[src/rtl/comb_pkg.sv]
// Shared definitions for the r-of-N combination mask generator: state
// encoding and the trailing-zero helper used by Gosper's successor.
package comb_pkg;

  localparam logic [1:0] ST_IDLE = 2'd0;
  localparam logic [1:0] ST_RUN  = 2'd1;
  localparam logic [1:0] ST_FIN  = 2'd2;

  typedef enum logic [1:0] {
    S_IDLE = ST_IDLE,
    S_RUN  = ST_RUN,
    S_FIN  = ST_FIN
  } state_e;

  // Index of the lowest set bit; 32 when the vector is zero. The loop runs
  // downwards so the last (lowest) hit wins -- a priority encoder in hardware.
  function automatic int trailing_zeros(input logic [31:0] v);
    int tz;
    tz = 32;
    for (int i = 31; i >= 0; i--) begin
      if (v[i]) tz = i;
    end
    return tz;
  endfunction

endpackage

[src/rtl/comb_next_mask.sv]
// Gosper's successor: the next larger SIZE-bit value with the same popcount.
// Evaluated in SIZE+1 bits so running off the top shows up as wrap.
module comb_next_mask
  import comb_pkg::*;
#(
  parameter int SIZE = 5
) (
  input  logic [SIZE-1:0] x,
  output logic [SIZE-1:0] nxt,
  output logic            wrap
);

  logic [SIZE:0] xe;
  logic [SIZE:0] lsb;
  logic [SIZE:0] sum;
  logic [SIZE:0] ripple;
  logic [SIZE:0] full;

  // Isolate the lowest one, carry it upward, then refill the freed ones at the bottom.
  always_comb begin
    xe     = {1'b0, x};
    lsb    = xe & (-xe);
    sum    = xe + lsb;
    ripple = ((sum ^ xe) >> 2) >> trailing_zeros(32'(xe));
    full   = sum | ripple;
  end

  assign nxt  = full[SIZE-1:0];
  assign wrap = full[SIZE];

endmodule

[src/rtl/comb_mask_generator.sv]
// Streams every SIZE-bit mask with exactly r ones, in ascending order, one
// per valid/ready transfer. rst_n is expected to be deasserted synchronously
// by the upstream reset tree.
module comb_mask_generator
  import comb_pkg::*;
#(
  parameter int SIZE      = 5,
  parameter int R_WIDTH   = 3,
  parameter int IDX_WIDTH = 8
) (
  input  logic                 clk,
  input  logic                 rst_n,
  input  logic                 start,
  input  logic [R_WIDTH-1:0]   r,
  output logic [SIZE-1:0]      mask,
  output logic                 mask_valid,
  input  logic                 mask_ready,
  output logic                 mask_last,
  output logic [IDX_WIDTH-1:0] mask_idx,
  output logic                 busy,
  output logic                 done,
  output logic                 err
);

  state_e               state_q;
  logic [SIZE-1:0]      mask_q;
  logic                 valid_q;
  logic                 last_q;
  logic [IDX_WIDTH-1:0] idx_q;
  logic                 busy_q;
  logic                 done_q;
  logic                 err_q;

  logic [SIZE-1:0]      first_mask;
  logic                 r_too_big;
  logic [SIZE-1:0]      succ_mask;
  logic                 succ_wrap;
  logic [SIZE-1:0]      step_mask;
  logic [SIZE-1:0]      load_mask;
  logic                 load_wrap;
  logic                 load_last;

  // Lowest combination for the requested count: the r low bits set.
  // NOTE: every always_comb output gets a value on every path (here via the
  // loop covering all bits), otherwise synthesis infers a latch.
  always_comb begin
    for (int i = 0; i < SIZE; i++) begin
      first_mask[i] = (i < int'(r));
    end
  end

  assign r_too_big = int'(r) > SIZE;

  comb_next_mask #(.SIZE(SIZE)) u_step (
    .x    (mask_q),
    .nxt  (succ_mask),
    .wrap (succ_wrap)
  );

  // Never advance past the top combination, even if asked to.
  assign step_mask = succ_wrap ? mask_q : succ_mask;

  // The value about to be loaded; its own successor decides mask_last so the
  // flag is registered together with the mask it describes.
  assign load_mask = (state_q == S_IDLE) ? first_mask : step_mask;

  comb_next_mask #(.SIZE(SIZE)) u_ahead (
    .x    (load_mask),
    .nxt  (),
    .wrap (load_wrap)
  );

  // r == 0 has no successor at all (Gosper maps 0 to 0), so flag it directly.
  assign load_last = load_wrap | (load_mask == '0);

  // Control FSM with registered outputs: start/err in IDLE, handshake in RUN, done in FIN.
  // NOTE: sequential state uses non-blocking assignments so every register
  // samples the pre-edge values regardless of statement order.
  always_ff @(posedge clk or negedge rst_n) begin
    if (!rst_n) begin
      state_q <= S_IDLE;
      mask_q  <= '0;
      valid_q <= 1'b0;
      last_q  <= 1'b0;
      idx_q   <= '0;
      busy_q  <= 1'b0;
      done_q  <= 1'b0;
      err_q   <= 1'b0;
    end else begin
      done_q <= 1'b0;
      err_q  <= 1'b0;
      case (state_q)
        S_IDLE: begin
          if (start) begin
            if (r_too_big) begin
              err_q <= 1'b1;
            end else begin
              state_q <= S_RUN;
              busy_q  <= 1'b1;
              valid_q <= 1'b1;
              idx_q   <= '0;
              mask_q  <= load_mask;
              last_q  <= load_last;
            end
          end
        end
        S_RUN: begin
          if (valid_q && mask_ready) begin
            if (last_q) begin
              valid_q <= 1'b0;
              busy_q  <= 1'b0;
              done_q  <= 1'b1;
              state_q <= S_FIN;
            end else begin
              mask_q <= load_mask;
              idx_q  <= idx_q + IDX_WIDTH'(1);
              last_q <= load_last;
            end
          end
        end
        S_FIN: begin
          state_q <= S_IDLE;
        end
        default: begin
          state_q <= S_IDLE;
        end
      endcase
    end
  end

  assign mask       = mask_q;
  assign mask_valid = valid_q;
  assign mask_last  = last_q;
  assign mask_idx   = idx_q;
  assign busy       = busy_q;
  assign done       = done_q;
  assign err        = err_q;

endmodule

[config.mk]
export PLATFORM = asap7
export DESIGN_NAME = comb_mask_generator
export DESIGN_NICKNAME = d
export VERILOG_FILES = /design/src/rtl/comb_pkg.sv /design/src/rtl/comb_next_mask.sv /design/src/rtl/comb_mask_generator.sv
export SDC_FILE = /design/constraint.sdc
export NUM_CORES = 1
export LEC_CHECK = 0
export BUFFER_PORTS_ARGS = -buffer_cell BUFx2_ASAP7_75t_R
export CAP_MARGIN = 20
export CORE_MARGIN = 3
export CORE_UTILIZATION = 56
export CORNER = BC
export DETAILED_ROUTE_END_ITERATION = 12
export PLACE_DENSITY = 0.81
export SYNTH_ARGS = -nofsm -noshare
export SYNTH_HDL_FRONTEND = slang
export SYNTH_SLANG_ARGS = --single-unit
[constraint.sdc]
# times in ps, capacitances in fF
create_clock -name clk -period 235 [get_ports clk]
set_clock_uncertainty 10 [all_clocks]
set_input_delay 47 -clock clk [delete_from_list [all_inputs] [get_ports clk]]
set_output_delay 47 -clock clk [all_outputs]
set_load 2 [all_outputs]
Yosys cells after proc, flatten, opt, wreduce, memory -nomap -nowiden
Cells that the tools add are included.
W data, S select, Z words.
- bits in read-only memories: 0
- bits in latches: 0
- flip-flop bits (word level): 19
- memories kept: 0
- output and inout bits: 18
- bits in writable memories: 0
- reduce and logical (&&, ||, !) cells: 8
- $add $sub $neg: 5
- div/mod/pow operators: 0
- equality and inequality tests: 6
- bitwise gates (word level): 7
- multiplexer cells: 43
- order comparisons: 6
- multipliers: 0
- shifts and indexed selects: 2
- operator list (cell ; count):
    $mux W32 ; 8
    $shr A4 B32 Y6 ; 2
    $mux W8 ; 4
    $mux W5 ; 6
    $pmux W8 S2 ; 1
    $mux W1 ; 14
    $add A5 B6 Y6 ; 2
    $and A5 B6 Y6 ; 2
    $mux W6 ; 2
    $neg A5 Y6 ; 2
    $or A6 B6 Y6 ; 2
    $xor A6 B5 Y6 ; 2
    $ne A2 B2 Y1 const B ; 5
    $pmux W5 S2 ; 1
    $reduce_and A5 Y1 ; 2
    $add A8 B1 Y8 const B ; 1
    $mux W2 ; 4
    $reduce_and A4 Y1 ; 2
    $lt A1 B3 Y1 const A ; 2
    $lt A2 B3 Y1 const A ; 2
    $logic_not A5 Y1 ; 1
    $pmux W1 S2 ; 2
    $pmux W2 S2 ; 1
    $gt A3 B3 Y1 const B ; 1
    6 further kinds ; 6

Logic depth before layout (Yosys ltp)
Gate-level depths: netlist (run 1).
- depth after elaboration: 20
- depth in mapped cells: 7
- depth with buffers taken out: 6

Hierarchy
A second synthesis (run 1) with hierarchy kept.
- cell total of the unflattened synthesis: 198
- area, all modules: 23.940 µm²
- modules (own cells, without submodules) (module ; area each (µm²) ; times used ; seq. area each (µm²) ; cells each):
    comb_mask_generator ; 18.575 ; 1 ; 7.203 ; 142
    comb_next_mask ; 2.683 ; 2 ; 0.000 ; 28

Least setup slack after synthesis (run 1)
No wires, ideal clock.
- path type: register to register
- from: reg last_q (netlist: mask_last)
- to: reg idx_q[4] (netlist: mask_idx[4])
- period minus slack after synthesis: 217.8 ps
- setup slack: 17.2 ps
- setup time: 14.6 ps
- arrival time: 193.2 ps
- stages on the path, launching flop included: 8
- cells stage by stage: DFFASRHQNx1 INVx3 OR4x2 AO21x1 BUFx6f OR5x1 XNOR2x1 AND2x4
- cells in the longest elaborated chain, start to end: 2
- RTL lines (what ; line ; text):
    start, declared ; comb_mask_generator.sv:28 ; logic last_q;
    start signal, assigned ; comb_mask_generator.sv:103 ; last_q <= load_last;
    start signal, assigned ; comb_mask_generator.sv:117 ; last_q <= load_last;
    $ne A2 B2 Y1 (no line) ; -- ;
    $reduce_and A5 Y1 (no line) ; -- ;
    end signal, assigned ; comb_mask_generator.sv:116 ; idx_q <= idx_q + IDX_WIDTH'(1);
    end, declared ; comb_mask_generator.sv:29 ; logic [IDX_WIDTH-1:0] idx_q;
Every way passes these cells.
A chain may end at the register's enable or synchronous reset.

Worst setup path after layout (run 1)
Same ends and word-level chain as after synthesis.

==> results of run 1 <==
## metrics by stage
step	util [%]	worst slack [ps]	power (mW)	instance area, um2
6_report	76.03	20.59	0.7047	21.70
3_3_place_gp	74.45	15.74	0.6170	21.24
2_1_floorplan	-	17.24	0.5412	18.52
4_1_cts	76.03	21.77	0.7064	21.70
3_5_place_dp	74.45	13.44	0.6223	21.24
5_1_grt	76.03	15.02	0.7305	21.70
## metal layers
| layer | wire [um] | track usage (%) |
|---|---|---|
| M7 | 0 | 0 |
| M6 | 0 | 0 |
| M5 | 14 | 0.9434 |
| M4 | 52 | 1.901 |
| M3 | 194 | 7.209 |
| M2 | 119 | 6.396 |
## placed cells by master (no fill, tap or decap), drive strengths merged
cell type / count
AO32: 3
OAI21: 3
OR4: 3
BUF: 32
AOI21: 4
AND2: 10
OR2: 2
NOR2: 3
INV: 23
TIEHI: 19
OA21: 9
AND5: 1
OR3: 5
XNOR2: 3
DFFASRHQN: 19
AND3: 9
AO221: 1
AO21: 15
AOI22: 1
NAND2: 6
AOI211: 2
NOR3: 1
OR5: 2
AND4: 3
## worst max-delay path, stage by stage, from the launching register on
cell	delay [ps]
DFFASRHQNx1	58
INVx3	15
OR4x2	34
AO21x1	21
OR5x1	38
XNOR2x1	11
AND2x4	15
## path summary, 6_finish.rpt
check | from | to | slack [ps]
setup / recovery | mask_last | mask_idx[4] | 21
hold / removal | rst_n | state_q[1] | 6
setup reg to reg | mask_last | mask_idx[4] | 21
hold reg to reg | busy | busy | 43
max in group asynchronous | rst_n | mask[4] | 194
min in group clk | start | err | 10
## where the power goes
group          leakage, nW  switching, mW  internal (mW)
logic                 8.42          0.227          0.196
clock network        0.359         0.0391         0.0461
registers             2.08         0.0448          0.152
total                 10.9          0.311          0.394
## layout make-up
| class | instances | area share, % |
|---|---|---|
| clock buffers | 4 | 2.083 |
| inverters | 23 | 4.839 |
| multi-input cells | 86 | 41.26 |
| flip-flops and latches | 19 | 33.20 |
| well taps | 38 | 5.108 |
| tie cells | 19 | 3.831 |
| repair buffers | 28 | 9.677 |
## logic make-up (layout without fill, tap and decap cells)
family / after synthesis / count (layout) / share of synthesized area (%)
AOI/OAI and AO/OA: 38 / 38 / 22.78
xor gates and xnor gates: 3 / 3 / 2.878
DFF: 19 / 19 / 40.63
and+or+nand+nor: 45 / 45 / 24.84
buffers and inverters: 28 / 55 / 8.635
other: 1 / 19 / 0.2467
## flip-flops by register name, indices dropped and copies added (netlist names)
signal     flops
err            1
busy           1
state_q        2
mask           5
mask_last      1
done           1
mask_idx       8
==> flow_summary.toml, run 1 <==
[clock_tree]
clk_latency_ps = 34
cts_resized = 0
postCtsSetupBuffers = 0
cts_buffer_depth = 2
root_buffer = "BUFx2"
numCtsBuffers = 3
cts_max_level = 1
clk_pin_slew_ps = 25
cts_hold_buf = 0
cts_tree = "built"
clkSinkCount = 19

[logic_synthesis]
yosys_warnings = 1
netlist_instances = 134
netlist_area_um2 = 17.73
synth.distinct_cells = 32
ys.flop_type = "DFFASRHQNx1"
postSynthAreaPerCell_um2 = 0.1323
synth_most_common_cell = "INVx1"
synth_seq_cells = 19
yosysSeqAreaShare_pct = 40.63
synthTopCellsByCount = "21 x INVx1, 19 x DFFASRHQNx1, 15 x AO21x1"
synth_top_area_cell = "DFFASRHQNx1"
synth.area.top_cells = "DFFASRHQNx1 41%, AO21x1 7.4%, INVx1 5.2%, OA21x2 5.2%, AND3x1 4.4%"
synth_top_area_share_pct = 40.63
postSynth.asyncResetShare_pct = 100.0

[final_layout]
drive_gt1_share_pct = 32.96
fin_cells = 217
multi_input_area_um2 = 8.952
num_antenna_cells = 0
fin_nets = 187
syn_to_final_growth_pct = 22.37
fillers = 175
seq_area_um2 = 7.203

[floorplanning]
start_util_pct = 62.14
io_pins = 25
fp.dieW_um = 11.63
std_cell_rows = 19
die-height_um = 11.63
die_area_um2 = 135.2
coreArea_um2 = 28.53

[setup_path]
cp-end-kind = "flip-flop"
worst-path-max-fanout = 7
rr_worst_depth = 6
cp_data_required_time_ps = 247
critical_path_class = "flip-flop to flip-flop"
critPathArrivalTime_ps = 227
critPathLaunchType = "flip-flop"

[drt]
vias = 1425
initialDrtViolationCount = 19
ant_nets = 0
via_per_inst = 6.567
wire_per_inst_um = 1.756
dr.pass1.iters = 2
wl_um = 381
remaining_drc_errors = 0

[place]
port_buffers = 24
dpl.hpwl_um = 314.8
gp_congestion = 0.5248
placedCellCount = 213

[sta]
finalCritPeriodShare_pct = 91.24
timing.fmax_ghz = 4.664
maxSlewHeadroom_pct = 80.41
report.final.slew_viol_count = 0
rsz0062_at_grt = "no"
holdWs_ps = 6.156
tns_ps = 0
finalSetupViolCount = 0
fin_crit_ps = 214.4
worst_slew_pin_slew_ps = 62.68
hold_viol = 0

[power_and_ir_drop]
power.density_mw_per_mm2 = 32480
leakage_nw = 10.85
peakVddDrop_mv = 13.13

[flow_run]
drv_cap = 0

[global_route]
grt_pass1_wl_um = 605
grt-ovfl-total = 0
track_usage_pct = 3.396
grt_pass1_vias = 1255
grt_max_degree = 20

[outcome]
outcome = "finished clean"

[min_path]
min_path_type = "input pin to asynchronous set/reset pin"
No activity file was read; power rests on OpenSTA's default activity.
==> run 2: changes to the inputs <==
CTS_BUF_LIST = BUFx8_ASAP7_75t_R BUFx16f_ASAP7_75t_R   (was not set)
==> run 2 against run 1 <==
Clock-buffer cell count fell by 1. Hold slack improved by 2.9 ps. Die area did not move. Critical endpoint unchanged.
==> flow_summary.toml, run 2 (synthesized netlist as in run 1, its figures left out) <==
[global_route]
grt_max_degree = 20
grt-ovfl-total = 0
grt_pass1_wl_um = 624
gr-usage-m2_pct = 6.548
m3_usage_pct = 7.541
m4_usage_pct = 1.988
gr-max-usage-layer = "M3"
grt_pass1_vias = 1261
track_usage_pct = 3.562

[sta]
hold_viol = 0
finalSetupViolCount = 0
finalCritPeriodShare_pct = 90.87
tns_ps = 0
report.final.slew_viol_count = 0
timing.fmax_ghz = 4.683
holdWs_ps = 9.015
worst_slew_pin_slew_ps = 63.32
maxSlewHeadroom_pct = 80.21
rsz0062_at_grt = "no"
fin_crit_ps = 213.5

[power_and_ir_drop]
peakVddDrop_mv = 13.44
power.density_mw_per_mm2 = 33180
leakage_nw = 10.98

[setup_path]
critical_path_class = "flip-flop to flip-flop"
critPathArrivalTime_ps = 225
cp-end-kind = "flip-flop"
path_cells = "INVx3 -> OR4x2 -> AO21x1 -> OR5x1 -> XNOR2x1 -> AND2x4"
crit_start = "mask_last"
r2r_end = "mask_idx[4]"
worst-path-max-fanout = 7
critPathLaunchType = "flip-flop"
rr_worst_depth = 6
slowest_stage = "DFFASRHQNx1"
cp_data_required_time_ps = 246
r2r-start = "mask_last"
critPathMaxStageDelay_ps = 54
rrSetupSlack_ps = 21
critPathCapture = "mask_idx[4]"

[final_layout]
final_cell_mix = "24 x BUFx2, 21 x INVx1, 19 x DFFASRHQNx1, 19 x TIEHIx1, 15 x AO21x1"
num_antenna_cells = 0
fillers = 174
utilization_pct = 76.49
largest_reg_flops = 8
drive_gt1_share_pct = 32.96
final_common_cell = "BUFx2"
syn_to_final_growth_pct = 23.11
fin_nets = 187

[clock_tree]
postCtsSetupBuffers = 0
cts_resized = 0
cts_tree = "built"
root_buffer = "BUFx8"
clk_latency_ps = 34
cts_hold_buf = 0
numCtsBuffers = 3
cts_max_level = 1
cts_buffer_depth = 2
clkSinkCount = 19
clk_pin_slew_ps = 11

[floorplanning]
std_cell_rows = 19
io_pins = 25
die-height_um = 11.63
fp.dieW_um = 11.63
die_area_um2 = 135.2
coreArea_um2 = 28.53
start_util_pct = 62.14

[flow_run]
drv_cap = 0

[place]
port_buffers = 24
dpl.hpwl_um = 314.8
gp_congestion = 0.5248

[min_path]
min_path_type = "input pin to asynchronous set/reset pin"

[drt]
remaining_drc_errors = 0
dr.pass1.iters = 2
wire_per_inst_um = 1.829
wl_um = 397
ant_nets = 0
via_per_inst = 6.507
vias = 1412
initialDrtViolationCount = 26

[outcome]
outcome = "finished clean"
run 2: cell type report:
cell class / instances / area [um2] / share of cell area, %
Timing Repair Buffer: 28 / 2.100 / 9.619
Clock buffer: 3 / 0.5249 / 2.405
Clock inverter: 1 / 0.05832 / 0.2672
Inverter: 23 / 1.050 / 4.810
Tap cell: 38 / 1.108 / 5.077
Tie cell: 19 / 0.8311 / 3.808
Multi-Input combinational cell: 86 / 8.952 / 41.02
Sequential cell: 19 / 7.203 / 33.00
run 2: per-layer routing:
metal  up-vias  part of all wire [%]  wire length, um
M4          19                    13               50
M3          98                    51              204
M6           0                     0                0
M5           0                   4.0               16
M2         770                    31              125
M7           -                     0                0
M1         525                     -                -
run 2: stage by stage:
stage               cell area, um2  power (mW)  std cells  setup slack (ps)
floorplan                    18.52      0.5412        152             17.24
global placement             21.24      0.6170        213             15.74
detailed placement           21.24      0.6223        213             13.44
CTS                          21.83      0.7246        217             22.74
global route                 21.83      0.7488        217             17.63
finish                       21.83      0.7242        217             21.47
run 2: critical path: cells and delay by family, from the launching register on:
family	cells	cell delay, ps
AO/OA/AOI/OAI	1	21
XOR/XNOR	1	12
buffers and inverters	1	15
flip-flops	1	54
AND/OR/NAND/NOR	3	87
run 2: worst min path at each step:
stage	cells after the start	endpoint	startpoint
floorplan	0	busy	rst_n
global placement	2	busy	busy
detailed placement	2	busy	busy
CTS	1	mask[4]	rst_n
global route	1	err	rst_n
finish	1	state_q[1]	rst_n
run 2: where the power goes:
part / internal (mW) / switching, mW
clock: 0.0593 / 0.0421
combinational: 0.196 / 0.228
sequential: 0.153 / 0.0458
total: 0.408 / 0.316
==> run 3: changes to the inputs <==
BUFFER_PORTS_ARGS = -buffer_cell BUFx3_ASAP7_75t_R   (was -buffer_cell BUFx2_ASAP7_75t_R)
==> run 3 against run 2 <==
Design area increased by 1.5%. Via count is 3.0% lower. Die area did not move. Critical path type unchanged. First-iteration DRC count up 58%. Sequential share of layout area shrank 0.50 points. Largest power group unchanged. Flip-flop and latch count is the same. Worst setup slack better by 1.5 ps. Highest routed layer unchanged.
==> flow_summary.toml, run 3 (synthesized netlist as in run 1, its figures left out) <==
[sta]
fin_crit_ps = 212.0
worst_slew_pin_slew_ps = 54.82
rsz0062_at_grt = "no"
finalCritPeriodShare_pct = 90.22
hold_viol = 0
report.final.slew_viol_count = 0
maxSlewHeadroom_pct = 82.87
timing.fmax_ghz = 4.717
finalSetupViolCount = 0
tns_ps = 0

[place]
port_buffers = 24
gp_congestion = 0.5287
dpl.hpwl_um = 313.1

[floorplanning]
start_util_pct = 62.14
std_cell_rows = 19
die-height_um = 11.63
die_area_um2 = 135.2
coreArea_um2 = 28.53
io_pins = 25
fp.dieW_um = 11.63

[setup_path]
cp_data_required_time_ps = 246
slowest_stage = "DFFASRHQNx1"
rr_worst_depth = 6
critPathMaxStageDelay_ps = 54
cp-end-kind = "flip-flop"
critPathCapture = "mask_idx[4]"
rrSetupSlack_ps = 23
critPathArrivalTime_ps = 223
crit_cells = 6
critPathLaunchType = "flip-flop"
worst-path-max-fanout = 7
critical_path_class = "flip-flop to flip-flop"
r2r-start = "mask_last"
path_cells = "INVx3 -> OR4x2 -> AO21x1 -> OR5x1 -> XNOR2x1 -> AND2x4"
path_buf_inv = 1
path_delay_family = "simple AND/OR/NAND/NOR gates"
r2r_end = "mask_idx[4]"
crit_start = "mask_last"

[drt]
vias = 1370
ant_nets = 0
via_per_inst = 6.313
wire_per_inst_um = 1.742
initialDrtViolationCount = 41
dr.pass1.iters = 2
remaining_drc_errors = 0
wl_um = 378

[clock_tree]
clk_latency_ps = 34
cts_max_level = 1
clk_pin_slew_ps = 12
numCtsBuffers = 3
postCtsSetupBuffers = 0
cts_tree = "built"
cts_resized = 0
root_buffer = "BUFx8"
cts_buffer_depth = 2
cts_hold_buf = 0
clkSinkCount = 19

[global_route]
gr-usage-m2_pct = 6.653
grt-ovfl-total = 0
grt_max_degree = 20
track_usage_pct = 3.532
grt_pass1_wl_um = 629
m3_usage_pct = 7.187
m4_usage_pct = 2.018
grt_pass1_vias = 1341
gr-max-usage-layer = "M3"

[flow_run]
drv_cap = 0

[min_path]
min_path_type = "input pin to asynchronous set/reset pin"

[final_layout]
largest_reg_flops = 8
final_cell_mix = "28 x BUFx3, 22 x INVx1, 19 x DFFASRHQNx1, 19 x TIEHIx1, 15 x AO21x1"
utilization_pct = 77.67
drive_gt1_share_pct = 32.40
final_common_cell = "BUFx3"
syn_to_final_growth_pct = 25.00
fin_nets = 187
num_antenna_cells = 0

[power_and_ir_drop]
power.density_mw_per_mm2 = 33110
peakVddDrop_mv = 15.76
leakage_nw = 11.62

[outcome]
outcome = "finished clean"
==> run 3: worst min path at each step <==
| stage | from | to | slack, ps | depth (start not counted) |
|---|---|---|---|---|
| 2_1_floorplan | rst_n | busy | 20 | 0 |
| 6_report | rst_n | err | 4 | 1 |
| 4_1_cts | rst_n | state_q[1] | 5 | 1 |
| 3_3_place_gp | rst_n | err | 40 | 1 |
| 3_5_place_dp | rst_n | state_q[1] | 41 | 1 |
| 5_1_grt | rst_n | err | 5 | 1 |
==> run 3: through the flow <==
stage,cells,hold slack (ps),instance area [um2],power (mW),setup WS [ps]
global route,217,4.676,22.16,0.7633,17.00
global placement,213,40.16,21.59,0.6330,20.14
finish,217,4.017,22.16,0.7337,22.99
CTS,217,5.467,22.16,0.7352,24.71
detailed placement,213,40.60,21.59,0.6366,19.20
floorplan,152,20.10,18.52,0.5412,17.24
==> run 3: power breakdown <==
group | leakage [nW] | switching, mW | internal [mW]
combinational | 9.07 | 0.227 | 0.210
clock | 0.473 | 0.0399 | 0.0589
sequential | 2.08 | 0.0455 | 0.153
==> run 3: cell type report <==
cell class,count,area [um2]
Multi-Input combinational cell,86,8.952
Sequential cell,19,7.203
Fill cell,167,6.371
Timing Repair Buffer,28,2.449
Tap cell,38,1.108
Inverter,23,1.050
Tie cell,19,0.8311
Clock buffer,3,0.5249
Clock inverter,1,0.04374
==> run 3: per-layer routing <==
layer  share of wire [%]  wire length, um  vias to the layer above
M4                   9.5               36                       18
M3                    49              186                       66
M7                     0                0                        -
M6                     0                0                        0
M2                    36              135                      761
M5                   5.0               19                        0
M1                     -                -                      525
